### config.mk
export PLATFORM = asap7
export DESIGN_NAME = infinity_core
export DESIGN_NICKNAME = d
export VERILOG_FILES = /design/src/rtl/infinity_core.sv
export SDC_FILE = /design/constraint.sdc
export NUM_CORES = 1
export LEC_CHECK = 0
export BUFFER_PORTS_ARGS = -buffer_cell BUFx2_ASAP7_75t_R
export CAP_MARGIN = 0
export CORE_MARGIN = 1
export CORE_UTILIZATION = 68
export CORNER = TC
export CTS_CLUSTER_DIAMETER = 8
export DETAILED_ROUTE_END_ITERATION = 10
export PLACE_DENSITY_LB_ADDON = 0.15
export SYNTH_ARGS = -nofsm -noshare
export SYNTH_HDL_FRONTEND = slang
export SYNTH_SLANG_ARGS = --single-unit
### constraint.sdc
# times in ps, capacitances in fF
create_clock -name clk -period 1760 [get_ports clk]
set_input_delay 352 -clock clk [delete_from_list [all_inputs] [get_ports clk]]
set_output_delay 352 -clock clk [all_outputs]
set_load 1 [all_outputs]
### src/rtl/infinity_core.sv
// infinity_core: multi-cycle 8-bit-ISA core with PC, IR, 8-entry register
// file, ALU and a FETCH/EXEC/MEM/IMM/HALTED controller. Instruction and data
// ports use req/ready handshakes so memories may insert wait states.
module infinity_core #(
    parameter int              DATA_W   = 8,
    parameter int              PC_W     = 8,
    parameter int              DADDR_W  = 8,
    parameter logic [PC_W-1:0] RESET_PC = '0
) (
    input  logic               clk,
    input  logic               rst,
    input  logic               halt,
    output logic               imem_req,
    output logic [PC_W-1:0]    imem_addr,
    input  logic [7:0]         imem_rdata,
    input  logic               imem_ready,
    output logic               dmem_req,
    output logic               dmem_we,
    output logic [DADDR_W-1:0] dmem_addr,
    output logic [DATA_W-1:0]  dmem_wdata,
    input  logic [DATA_W-1:0]  dmem_rdata,
    input  logic               dmem_ready,
    output logic [PC_W-1:0]    pc,
    output logic               halted,
    output logic               retire
);

    typedef enum logic [2:0] {S_FETCH, S_EXEC, S_MEM, S_IMM, S_HALTED} state_t;
    typedef enum logic [1:0] {OP_MOV, OP_LD, OP_ST, OP_ALU} op_t;
    typedef enum logic [2:0] {
        SUB_AND, SUB_ADD, SUB_SUB, SUB_BR, SUB_BIZ, SUB_BIN, SUB_JL, SUB_LDI
    } sub_t;

    state_t              state, state_nx;
    logic                boot;        // high only in the first cycle after reset
    logic [7:0]          ir;
    logic [DATA_W-1:0]   rf [8];
    logic [PC_W-1:0]     pc_q;
    logic [DADDR_W-1:0]  addr_q;
    logic [DATA_W-1:0]   wdata_q;

    // Instruction decode and register operands.
    op_t                 op;
    sub_t                sub;
    logic [2:0]          ra, rb;
    logic [DATA_W-1:0]   r1, rra, rrb;
    logic [PC_W-1:0]     pc_inc, br_tgt;
    logic                boot_halt, is_mem, is_ldi;
    state_t              boundary;

    assign op        = op_t'(ir[7:6]);
    assign sub       = sub_t'(ir[5:3]);
    assign ra        = ir[5:3];
    assign rb        = ir[2:0];
    assign r1        = rf[1];
    assign rra       = rf[ra];
    assign rrb       = rf[rb];
    assign pc_inc    = pc_q + PC_W'(1);
    assign br_tgt    = rrb[PC_W-1:0];
    assign boot_halt = boot && halt;
    assign is_mem    = (op == OP_LD) || (op == OP_ST);
    assign is_ldi    = (op == OP_ALU) && (sub == SUB_LDI);
    // Every instruction boundary parks the core if halt is requested.
    assign boundary  = halt ? S_HALTED : S_FETCH;

    assign pc         = pc_q;
    assign imem_addr  = pc_q;
    assign dmem_addr  = addr_q;
    assign dmem_wdata = wdata_q;

    // State register.
    // NOTE: sequential state uses non-blocking assignments so every flop samples pre-edge values.
    always_ff @(posedge clk or posedge rst) begin
        if (rst) state <= S_FETCH;
        else     state <= state_nx;
    end

    // Next-state logic.
    // NOTE: default assignment first so no path leaves state_nx unassigned (no latch).
    always_comb begin
        state_nx = state;
        case (state)
            S_FETCH: begin
                if (boot_halt)       state_nx = S_HALTED;
                else if (imem_ready) state_nx = S_EXEC;
            end
            S_EXEC: begin
                if (is_mem)      state_nx = S_MEM;
                else if (is_ldi) state_nx = S_IMM;
                else             state_nx = boundary;
            end
            S_MEM:    if (dmem_ready) state_nx = boundary;
            S_IMM:    if (imem_ready) state_nx = boundary;
            S_HALTED: if (!halt)      state_nx = S_FETCH;
            default:  state_nx = S_FETCH;
        endcase
    end

    // Handshake, halted and retire outputs decoded from the current state.
    always_comb begin
        imem_req = 1'b0;
        dmem_req = 1'b0;
        dmem_we  = 1'b0;
        halted   = 1'b0;
        retire   = 1'b0;
        case (state)
            // Reset parks in FETCH; keep the request low while rst is held.
            S_FETCH:  imem_req = !rst && !boot_halt;
            S_EXEC:   retire   = !is_mem && !is_ldi;
            S_MEM: begin
                dmem_req = 1'b1;
                dmem_we  = (op == OP_ST);
                retire   = dmem_ready;
            end
            S_IMM: begin
                imem_req = 1'b1;
                retire   = imem_ready;
            end
            S_HALTED: halted = 1'b1;
            default: ;
        endcase
    end

    // Datapath: IR, register file, PC and data-access latches.
    // NOTE: the register file is reset explicitly because software may read any register before writing it.
    always_ff @(posedge clk or posedge rst) begin
        if (rst) begin
            pc_q    <= RESET_PC;
            ir      <= '0;
            addr_q  <= '0;
            wdata_q <= '0;
            boot    <= 1'b1;
            for (int i = 0; i < 8; i++) rf[i] <= '0;
        end else begin
            boot <= 1'b0;
            case (state)
                S_FETCH: if (imem_ready && !boot_halt) ir <= imem_rdata;
                S_EXEC: begin
                    case (op)
                        OP_MOV: begin
                            rf[rb] <= rra;
                            pc_q   <= pc_inc;
                        end
                        OP_LD, OP_ST: begin
                            addr_q  <= rra[DADDR_W-1:0];
                            wdata_q <= rrb;
                        end
                        default: begin
                            case (sub)
                                SUB_AND: begin rf[rb] <= rrb & r1; pc_q <= pc_inc; end
                                SUB_ADD: begin rf[rb] <= rrb + r1; pc_q <= pc_inc; end
                                SUB_SUB: begin rf[rb] <= rrb - r1; pc_q <= pc_inc; end
                                SUB_BR:  pc_q <= br_tgt;
                                SUB_BIZ: pc_q <= (r1 == '0) ? br_tgt : pc_inc;
                                SUB_BIN: pc_q <= r1[DATA_W-1] ? br_tgt : pc_inc;
                                // Target comes from the old R1 even when rb == 1.
                                SUB_JL: begin
                                    rf[rb] <= DATA_W'(pc_inc);
                                    pc_q   <= r1[PC_W-1:0];
                                end
                                default: pc_q <= pc_inc;   // LDI: step to the immediate
                            endcase
                        end
                    endcase
                end
                S_MEM: begin
                    if (dmem_ready) begin
                        if (op == OP_LD) rf[rb] <= dmem_rdata;
                        pc_q <= pc_inc;
                    end
                end
                S_IMM: begin
                    if (imem_ready) begin
                        rf[rb] <= DATA_W'(imem_rdata);
                        pc_q   <= pc_inc;
                    end
                end
                default: ;
            endcase
        end
    end

endmodule

==> results.md, run 1 <==
* Placer Congestion at 0.6938
* Final wirelength at 4945 um
* Peak Freq at 1139 MHz
* Sequential element share of the synthesized area at 23.58%
* MaxCap Viol Count at 0
* Via density at 9.883
* Sum Neg Setup Slack at 0 ps
* CTS resizes at 0
* Worst hold path startpoint: dmem_addr[2]
* Vias in the first global route at 12.22k
* Synthesized cell area at 160.7 um^2
* HPWL after DPL at 3452 um
* Die area at 301.9 um^2
* Final setup viols at 0
* Post-synth ARST share at 100.0%
* # diodes at 0
* Starting Density at 69.32%
* Critical path buffers and inverters at 3
* H-Tree Depth at 3
* Fin. max-slew vios at 0
* Minimum clock period at 877.9 ps
* CP max FO at 3
* Clk root buf: BUFx4
* Cts bufs inserted at 9
* Unrepaired setup endpoints after global routing: false
* Core ar. at 231.9 um^2
* Avg Cell Area, Syn at 0.1201 um^2
* Final cell count without fillers at 1509
* Final worst path period share at 49.88%
* Slowest cell on the critical path: OA211x2
* Reg2reg end: rf[1]
* Register-to-register setup slack at 1121 ps
* IO Pins at 58
* Maximum clock insertion buffer count at 2
* Worst-case reg-to-reg path depth at 9
* GRT Total Usage at 19.11%
* FF+latch count, synth at 100
* CP most frequent cell: BUFx2
* Worst hold path class: register to register
* Critical Path Source: halt
* Clk_skew at 7.340 ps
* Dpl cells at 1493
* Via Count at 14.91k
* Post-route ant nets at 0
* Worst Setup Start Kind: input pin
* Post-CTS setup buffer count at 0
* Clock Latency Late Sink at 73 ps
* Router iterations before antenna repair at 4
* Clk sink count at 100
* WL/cell at 3.277 um
* Max-slew headroom at 30.27%
* Row cnt at 56
* Die X at 17.37 um
* Largest net degree at the start of global routing at 60
* Data required time of the critical path at 1408 ps
* Post-Syn Instances at 1338
* Status: complete, no violations
* Final design utilization at 71.35%
* Yosys warnings at 1
* Layout net count at 1413
* Area Growth Syn to Fin at 2.921%
* Least-Margin Pin Slew at 223.1 ps
* Distinct cells, synth at 49
* Die Y at 17.37 um
* First-pass GRT wire length at 7111 um
* FF-to-FF Start: state[2]
* TritonCTS clock tree: built
* Final Hold Violating Endpoints at 0
* Hold path cells at 2
* Setup crit end kind: output port
* CP top delay family: compound AO/OA/AOI/OAI gates
* CTS clk-pin slew, worst paths at 37 ps
* Endpoint, Worst Hold: dmem_addr[2]
* Port bufs at 57
* Crit path DAT at 526 ps
* Critical path class: input pin to output port
* Hold Buf Count CTS at 0
* Gr ovfl total at 0
* 1st-iter DRT viols at 601
* Crit path cell chain: BUFx2 -> INVx1 -> OA211x2 -> AO21x1 -> AOI22x1 -> NAND2x1 -> NOR2x1 -> BUFx2
* Slowest Stage Delay on Critical Path at 29 ps
* Layout cell share with drive strength beyond 1 at 30.35%
* Residual DRC count at 0
* Primary FF master, synth: DFFASRHQNx1
-- cells by family after synthesis --
group / after synthesis / synth area share, %
AO/OA/AOI/OAI: 580 / 42.53
AND/OR/NAND/NOR: 401 / 22.39
buffers and inverters: 231 / 9.134
flip-flops: 100 / 23.58
XOR/XNOR: 18 / 1.814
adder cells (fa/ha/maj): 6 / 0.4898
other: 2 / 0.05442
-- cell type report --
| type | instances | area (um^2) |
|---|---|---|
| Clock buffer | 9 | 0.9185 |
| Clock inverter | 7 | 1.137 |
| Fill cell | 1281 | 66.44 |
| Inverter | 112 | 5.045 |
| Multi-Input combinational cell | 1005 | 108.1 |
| Sequential cell | 100 | 37.91 |
| Tap cell | 112 | 3.266 |
| Tie cell | 101 | 4.418 |
| Timing Repair Buffer | 63 | 4.680 |
-- Yosys cell counts, drive strengths merged (5+ instances only) --
master	count	area share (%)
DFFASRHQN	100	24
AND3	70	3.8
AND2	85	4.7
OA31	8	1.1
BUF	119	6.0
AO21	171	9.3
INV	112	3.1
NOR2	43	2.3
AO222	7	0.76
AO22	8	0.65
AOI221	11	1.4
OA22	8	0.73
OR2	23	1.3
AND4	7	0.44
OA222	15	1.6
NAND3	5	0.50
OA21	105	6.7
OR4	5	0.32
NAND2	96	5.2
OAI21	18	1.3
OA211	60	4.4
AO32	26	1.9
AO221	81	7.3
AOI21	25	1.8
AOI22	6	0.54
MAJ	6	0.49
OR3	62	3.4
OAI22	20	1.8
XNOR2	15	1.5
-- routing by layer --
metal / vias up / wire length, um / part of all wire, % / global-route usage (%)
M3: 2039 / 2274 / 46 / 36.84
M5: 40 / 262 / 5.3 / 6.040
M2: 7535 / 1270 / 26 / 41.56
M6: 5 / 25 / 0.51 / 0
M4: 318 / 1105 / 22 / 9.523
M7: - / 6 / 0.12 / 0.2261
M1: 4977 / - / - / -
-- how the worst max path moves through the flow --
| stage | endpoint | slack, ps | cells past startpoint |
|---|---|---|---|
| after floorplan | imem_req | 700 | 2 |
| after global placement | retire | 888 | 8 |
| after detailed placement | retire | 883 | 8 |
| after CTS | retire | 882 | 8 |
| after global routing | retire | 876 | 8 |
| final | retire | 882 | 8 |
-- layout by cell type, fill, tap and decap left out, types with 3 or more instances in the layout --
cell	instances
AND2x2	83
AND3x1	70
AND4x1	7
AO21x1	171
AO221x1	81
AO222x2	7
AO22x1	8
AO32x1	26
AOI211x1	4
AOI21x1	25
AOI221x1	11
AOI22x1	6
BUFx2	57
BUFx3	6
BUFx4	9
DFFASRHQNx1	100
INVx1	109
INVx3	3
MAJx2	6
NAND2x1	96
NAND3x1	5
NOR2x1	43
OA211x2	60
OA21x2	105
OA222x2	15
OA22x2	8
OA31x2	8
OA33x2	3
OAI21x1	18
OAI22x1	20
OR2x2	23
OR3x1	60
OR4x1	5
TIEHIx1	100
XNOR2x2	13
XOR2x2	3
-- registers in the layout, indices dropped and copies added, names as in the netlist --
register / flops
boot: 1
dmem_addr: 8
dmem_wdata: 8
imem_addr: 8
ir: 8
r1: 8
rf: 56
state: 3
-- worst min-delay path: cells and delay by family, from the launching register on --
family	cells	cell delay (ps)
AOI/OAI and AO/OA	1	22
buffers and inverters	1	10
DFF	1	58
-- stage by stage --
step / worst slack, ps / hold WS (ps) / cell area [um^2]
after floorplan: 700.1 / 67.30 / 165.1
after global placement: 887.9 / 69.87 / 163.4
after detailed placement: 882.8 / 70.26 / 163.4
after CTS: 882.5 / 68.98 / 165.4
after global routing: 875.5 / 71.93 / 165.4
final: 882.1 / 69.43 / 165.4
Power of run 1 is not shown: default switching activity piles up to over one toggle a cycle in this logic, so the estimate is an artifact.
==> run 2: changes to the inputs <==
--- a/config.mk
+++ b/config.mk
@@ -8,7 +8,7 @@
 export BUFFER_PORTS_ARGS = -buffer_cell BUFx2_ASAP7_75t_R
 export CAP_MARGIN = 0
 export CORE_MARGIN = 1
-export CORE_UTILIZATION = 68
+export CORE_UTILIZATION = 63
 export CORNER = TC
 export CTS_CLUSTER_DIAMETER = 8
 export DETAILED_ROUTE_END_ITERATION = 10
==> constraint.sdc (replaced) <==
# times in ps, capacitances in fF
create_clock -name clk -period 870 [get_ports clk]
set_input_delay 174 -clock clk [delete_from_list [all_inputs] [get_ports clk]]
set_output_delay 174 -clock clk [all_outputs]
set_load 1 [all_outputs]
==> results.md, run 2 (synthesis gave the netlist of run 1 again) <==
* Status: complete, no violations
* M4 usage at 9.085% (-0.44 points)
* Port bufs at 57 (unchanged)
* Peak Freq at 1580 MHz
* Worst hold path startpoint: dmem_addr[7]
* Final cell count without fillers at 1515 (+0.40%)
* MaxCap Viol Count at 0 (unchanged)
* Crit path DAT at 701 ps (+175 ps)
* Setup crit end kind: register
* Hold path cells at 2 (unchanged)
* Sum Neg Setup Slack at 0 ps (unchanged)
* Cts bufs inserted at 9 (unchanged)
* Largest Register: rf
* Least-Margin Pin Slew at 235.9 ps (+12.78 ps)
* Router iterations before antenna repair at 4 (unchanged)
* Largest net degree at the start of global routing at 70 (+17%)
* Hold Buf Count CTS at 0 (unchanged)
* CTS resizes at 0 (unchanged)
* Number of flip-flops in the largest register at 56 (unchanged)
* Endpoint, Worst Hold: dmem_addr[7]
* Vias in the first global route at 12.23k (+0.065%)
* M4 routed WL at 1129 um (+2.2%)
* H-Tree Depth at 3 (unchanged)
* # diodes at 0 (unchanged)
* Busiest grt layer: M2
* Clk_skew at 8.710 ps (+1.370 ps)
* Via density at 9.896 (+0.12%)
* Fin. max-slew vios at 0 (unchanged)
* Placed instance area at 163.7 um^2 (+0.21%)
* CP max FO at 37 (+34)
* GR Layer Usage M3 at 35.57% (-1.3 points)
* WL M2 at 1369 um (+7.8%)
* Residual DRC count at 0 (unchanged)
* 1st-iter DRT viols at 692 (+15%)
* Worst-case reg-to-reg path depth at 10 (+1)
* TritonCTS clock tree: built
* FF-to-FF Start: ir[4]
* Leading cell type in the layout, fill and taps excluded: AO21x1
* Via Count at 14.99k (+0.52%)
* Area Growth Syn to Fin at 3.184%
* Worst hold path class: register to register
* Clk sink count at 100 (unchanged)
* Final setup viols at 0 (unchanged)
* Unrepaired setup endpoints after global routing: false
* Fillers at 1405 (+9.7%)
* Layout cell share with drive strength beyond 1 at 30.45% (+0.10 points)
* Minimum clock period at 633.0 ps
* Clock Latency Late Sink at 75 ps (+2 ps)
* Register-to-register setup slack at 237 ps (-884 ps)
* Data required time of the critical path at 938 ps (-470 ps)
* Dpl cells at 1499 (+0.40%)
* Die area at 323.0 um^2 (+7.0%)
* Fin area at 165.9 um^2 (+0.26%)
* Final Hold Violating Endpoints at 0 (unchanged)
* HPWL after DPL at 3590 um (+4.0%)
* First-pass GRT wire length at 7297 um (+2.6%)
* Core ar. at 249.5 um^2 (+7.6%)
* Starting Density at 64.44% (-4.9 points)
* Die X at 17.97 um (+3.4%)
* DR WL M3 at 2343 um (+3.0%)
* M2 usage at 41.05% (-0.51 points)
* Placer Congestion at 0.6765 (-2.5%)
* IO Pins at 58 (unchanged)
* Smallest hold slack at 68.97 ps (-0.4601 ps)
* Gr ovfl total at 0 (unchanged)
* Final wirelength at 5094 um (+3.0%)
* CTS clk-pin slew, worst paths at 40 ps (+4 ps)
* Reg2reg end: rf[1]
* Clk root buf: BUFx4
* Post-route ant nets at 0 (unchanged)
* Critical path class: register to register
* WL/cell at 3.362 um (+2.6%)
* Post-CTS setup buffer count at 0 (unchanged)
* Layout net count at 1415 (+0.14%)
* Worst Setup Start Kind: register
* Final worst path period share at 72.75%
* Maximum clock insertion buffer count at 2 (unchanged)
* Most frequent cells in the layout: AO21x1 (171), INVx1 (109), OA21x2 (105)
* GRT Total Usage at 18.39% (-0.73 points)
* Die Y at 17.97 um (+3.4%)
* Max-slew headroom at 26.27% (-4.0 points)
* Row cnt at 58 (+3.6%)
==> run 2: worst max path at each step <==
stage,from,endpoint,depth (start not counted)
finish,ir[4],rf[1],10
floorplan,rst,imem_req,2
global route,ir[1],rf[63],10
global placement,ir[1],rf[47],10
CTS,ir[1],rf[15],10
detailed placement,ir[1],rf[39],10
==> run 2: area by class of cell <==
cell class	count	area (um^2)	share of cell area (%)
Multi-Input combinational cell	1005	108.1	65.15
Sequential cell	100	37.91	22.86
Inverter	112	5.045	3.041
Timing Repair Buffer	65	4.913	2.962
Tie cell	101	4.418	2.664
Tap cell	116	3.383	2.039
Clock inverter	7	1.210	0.7296
Clock buffer	9	0.9185	0.5538
==> run 2: through the flow <==
step / utilization (%) / setup WS, ps
global placement: 65.63 / 266.6
CTS: 66.49 / 255.7
global route: 66.49 / 235.1
finish: 66.49 / 237.1
detailed placement: 65.63 / 263.2
floorplan: - / 166.1
==> run 2: per-layer routing <==
layer | part of all wire, % | vias up
M1 | - | 4982
M2 | 27 | 7741
M3 | 46 | 1945
M4 | 22 | 308
M5 | 4.6 | 16
M6 | 0.33 | 0
M7 | 0 | -
==> run 2: worst max-delay path, cell delays in order (launching register included) <==
cell and delay, ps:
DFFASRHQNx1 79, BUFx3 61, NAND2x1 29, OR2x2 74, NAND2x1 124, AND2x2 50, NOR2x1 33, AO21x1 64
AO221x1 42, AO21x1 22, OA211x2 35
Power of run 2 is left out for the same reason.
==> run 3: changes to the inputs <==
--- a/config.mk
+++ b/config.mk
@@ -5,10 +5,11 @@
 export SDC_FILE = /design/constraint.sdc
 export NUM_CORES = 1
 export LEC_CHECK = 0
+export ABC_AREA = 1
 export BUFFER_PORTS_ARGS = -buffer_cell BUFx2_ASAP7_75t_R
 export CAP_MARGIN = 0
 export CORE_MARGIN = 1
-export CORE_UTILIZATION = 63
+export CORE_UTILIZATION = 58
 export CORNER = TC
 export CTS_CLUSTER_DIAMETER = 8
 export DETAILED_ROUTE_END_ITERATION = 10
==> constraint.sdc (replaced) <==
# times in ps, capacitances in fF
create_clock -name clk -period 510 [get_ports clk]
set_input_delay 102 -clock clk [delete_from_list [all_inputs] [get_ports clk]]
set_output_delay 102 -clock clk [all_outputs]
set_load 1 [all_outputs]
==> results.md, run 3 <==
* Largest net degree at the start of global routing at 68 (-2.9%)
* Starting Density at 59.22% (-5.2 points)
* Data required time of the critical path at 576 ps (-362 ps)
* # diodes at 0 (unchanged)
* Status: finished with violations
* Critical path buffers and inverters at 2 (+1)
* Via Count at 18.54k (+24%)
* Minimum clock period at 516.8 ps (-116.2 ps)
* Reg2reg end: rf[7]
* 1st-iter DRT viols at 544 (-21%)
* Fin. max-slew vios at 17 (+17)
* Count leader, synth: AO21x1
* Clock Latency Late Sink at 73 ps (-3 ps)
* Least-Margin Pin Slew at 338.0 ps (+102.0 ps)
* FF-to-FF Start: ir[0]
* Peak Freq at 1935 MHz (+22%)
* Critical path class: register to register
* Placed instance area at 210.5 um^2 (+29%)
* IO Pins at 58 (unchanged)
* DR WL M3 at 3062 um (+31%)
* Sum Neg Setup Slack at -33.29 ps (-33.29 ps)
* Layout net count at 1925 (+36%)
* Placer Congestion at 0.6699 (-0.98%)
* WL M2 at 1964 um (+43%)
* Crit path DAT at 582 ps (-119 ps)
* Post-route ant nets at 0 (unchanged)
* Sequential element share of the synthesized area at 18.71% (-4.9 points)
* Post-Syn Instances at 1800 (+35%)
* Distinct cells, synth at 40 (-18%)
* Final worst path period share at 101.3% (+29 points)
* Leading cell type in the layout, fill and taps excluded: AO21x1
* Residual DRC count at 0 (unchanged)
* Via density at 9.076 (-8.3%)
* Crit path cell chain: BUFx6f -> NAND2x1 -> AOI21x1 -> OAI21x1 -> NAND3x1 -> NAND2x1 -> NOR2x1 -> AOI21x1 -> INVx1 -> OAI21x1 -> AOI21x1 -> OAI21x1 -> NAND2x1 -> OAI21x1 -> AOI21x1
* Final Hold Violating Endpoints at 0 (unchanged)
* H-Tree Depth at 3 (unchanged)
* Clk root buf: BUFx4
* Layout cell share with drive strength beyond 1 at 19.19% (-11 points)
* Row cnt at 68 (+17%)
* Vias in the first global route at 15.58k (+27%)
* Synthesized cell area at 202.6 um^2 (+26%)
* GRT Total Usage at 17.81% (-0.58 points)
* Final design utilization at 62.06% (-4.4 points)
* WL/cell at 3.180 um (-5.4%)
* Worst-case reg-to-reg path depth at 15 (+5)
* CP max FO at 52 (+41%)
* Hold path cells at 2 (unchanged)
* MaxCap Viol Count at 0 (unchanged)
* Number of flip-flops in the largest register at 56 (unchanged)
* HPWL after DPL at 4640 um (+29%)
* Failing checks: slew limit, setup timing
* CP top delay family: compound AO/OA/AOI/OAI gates
* Avg Cell Area, Syn at 0.1125 um^2 (-6.3%)
* Port bufs at 57 (unchanged)
* First-pass GRT wire length at 9344 um (+28%)
* Cts bufs inserted at 9 (unchanged)
* Area Growth Syn to Fin at 4.793%
* Clk_skew at 6.477 ps (-2.233 ps)
* Die Y at 20.69 um (+15%)
* Cell taking the most area after synthesis: DFFASRHQNx1
* Worst hold path class: input pin to register
* Slowest cell on the critical path: DFFASRHQNx1
* CTS clk-pin slew, worst paths at 31 ps (-10 ps)
* Router iterations before antenna repair at 4 (unchanged)
* FF+latch count, synth at 100 (unchanged)
* Max-slew headroom at -5.610% (-32 points)
* Worst hold path startpoint: halt
* Endpoint, Worst Hold: state[2]
* Worst Setup Start Kind: register
* Die X at 20.69 um (+15%)
* Register-to-register setup slack at -7 ps (-244 ps)
* Most frequent cells in the layout: AO21x1 (258), INVx1 (211), NOR2x1 (195)
* Synth top area cells: DFFASRHQNx1 (19%), AO21x1 (11%), NOR2x1 (8.4%)
* Clk sink count at 100 (unchanged)
* Primary FF master, synth: DFFASRHQNx1
* Gr ovfl total at 0 (unchanged)
* Maximum clock insertion buffer count at 2 (unchanged)
* Yosys warnings at 1 (unchanged)
* Die area at 428.0 um^2 (+32%)
* Setup crit end kind: register
* Smallest hold slack at 51.34 ps (-17.63 ps)
* Largest Register: rf
* Hold Buf Count CTS at 0 (unchanged)
* Share of the synthesized area in the top cell type at 18.71% (-4.9 points)
* Final setup viols at 12 (+12)
* Final worst setup slack at -6.794 ps (-243.8 ps)
* M4 routed WL at 1303 um (+15%)
* Commonest cells in the netlist: AO21x1 (258), INVx1 (212), NOR2x1 (195)
* Core ar. at 342.0 um^2 (+37%)
* Final wirelength at 6496 um (+28%)
* Slowest Stage Delay on Critical Path at 71 ps (-53 ps)
* Fin area at 212.3 um^2 (+28%)
* TritonCTS clock tree: built
* Post-synth ARST share at 100.0% (unchanged)
[run 3: cell count changes after synthesis, sizes merged, moves of 33 or more]
cell,before,now
OAI21,18,144
AO221,81,13
NOR2,43,203
NAND2,96,135
OR3,62,16
AO21,171,258
AND2,85,37
OA21,105,71
AOI21,25,132
INV,112,225
AND3,70,37
AOI22,6,114
[run 3: worst register-to-register path: cells and delay by family (launching register included)]
kind	cells	stage delay [ps]
flip-flops	1	71
buffers and inverters	2	50
AO/OA/AOI/OAI	8	198
AND/OR/NAND/NOR	5	193
[run 3: cell families after synthesis]
logic type	Yosys count	share of synthesized area (%)
XOR/XNOR	20	1.583
flip-flops	100	18.71
other	2	0.04318
AND/OR/NAND/NOR	452	20.61
AO/OA/AOI/OAI	859	48.11
adder cells (fa/ha/maj)	2	0.1296
buffers and inverters	365	10.80
[run 3: metrics by stage]
step	setup slack, ps	instances
6_report	-6.794	2043
5_1_grt	-0.8593	2043
4_1_cts	19.14	2041
3_5_place_dp	19.69	2027
3_3_place_gp	30.58	2027
2_1_floorplan	75.66	1899
[run 3: worst max-delay path by stage]
stage / startpoint / cells past startpoint / slack [ps] / end
final: ir[0] / 15 / -7 / rf[7]
after global routing: ir[0] / 16 / -0.9 / rf[14]
after CTS: ir[0] / 14 / 19 / rf[13]
after detailed placement: ir[0] / 14 / 20 / rf[45]
after global placement: ir[0] / 15 / 31 / rf[30]
after floorplan: ir[6] / 13 / 76 / rf[10]
[run 3: per-layer routing]
layer | GRT usage [%] | vias up | part of all wire [%]
M1 | - | 6386 | -
M7 | 0 | - | 0
M4 | 7.374 | 174 | 20
M2 | 41.17 | 9946 | 30
M5 | 3.431 | 2 | 2.5
M3 | 34.97 | 2035 | 47
M6 | 0 | 0 | 0.031
[run 3: what timing repair did]
item | 4_1_cts | 5_1_grt
setup buffers | 0 | 2
gates resized for setup | 0 | 1
endpoints found under the setup margin | 0 | 21
[run 3: cell type report]
class / count / area (um^2)
clock buffer: 12 / 1.239
clock inverter: 2 / 0.1458
fill: 1949 / 129.8
inverter: 225 / 10.13
multi-input combinational: 1333 / 142.8
sequential: 100 / 37.91
tap: 136 / 3.966
tie: 101 / 4.418
timing repair buffer: 134 / 11.65
Power of run 3 is left out for the same reason.
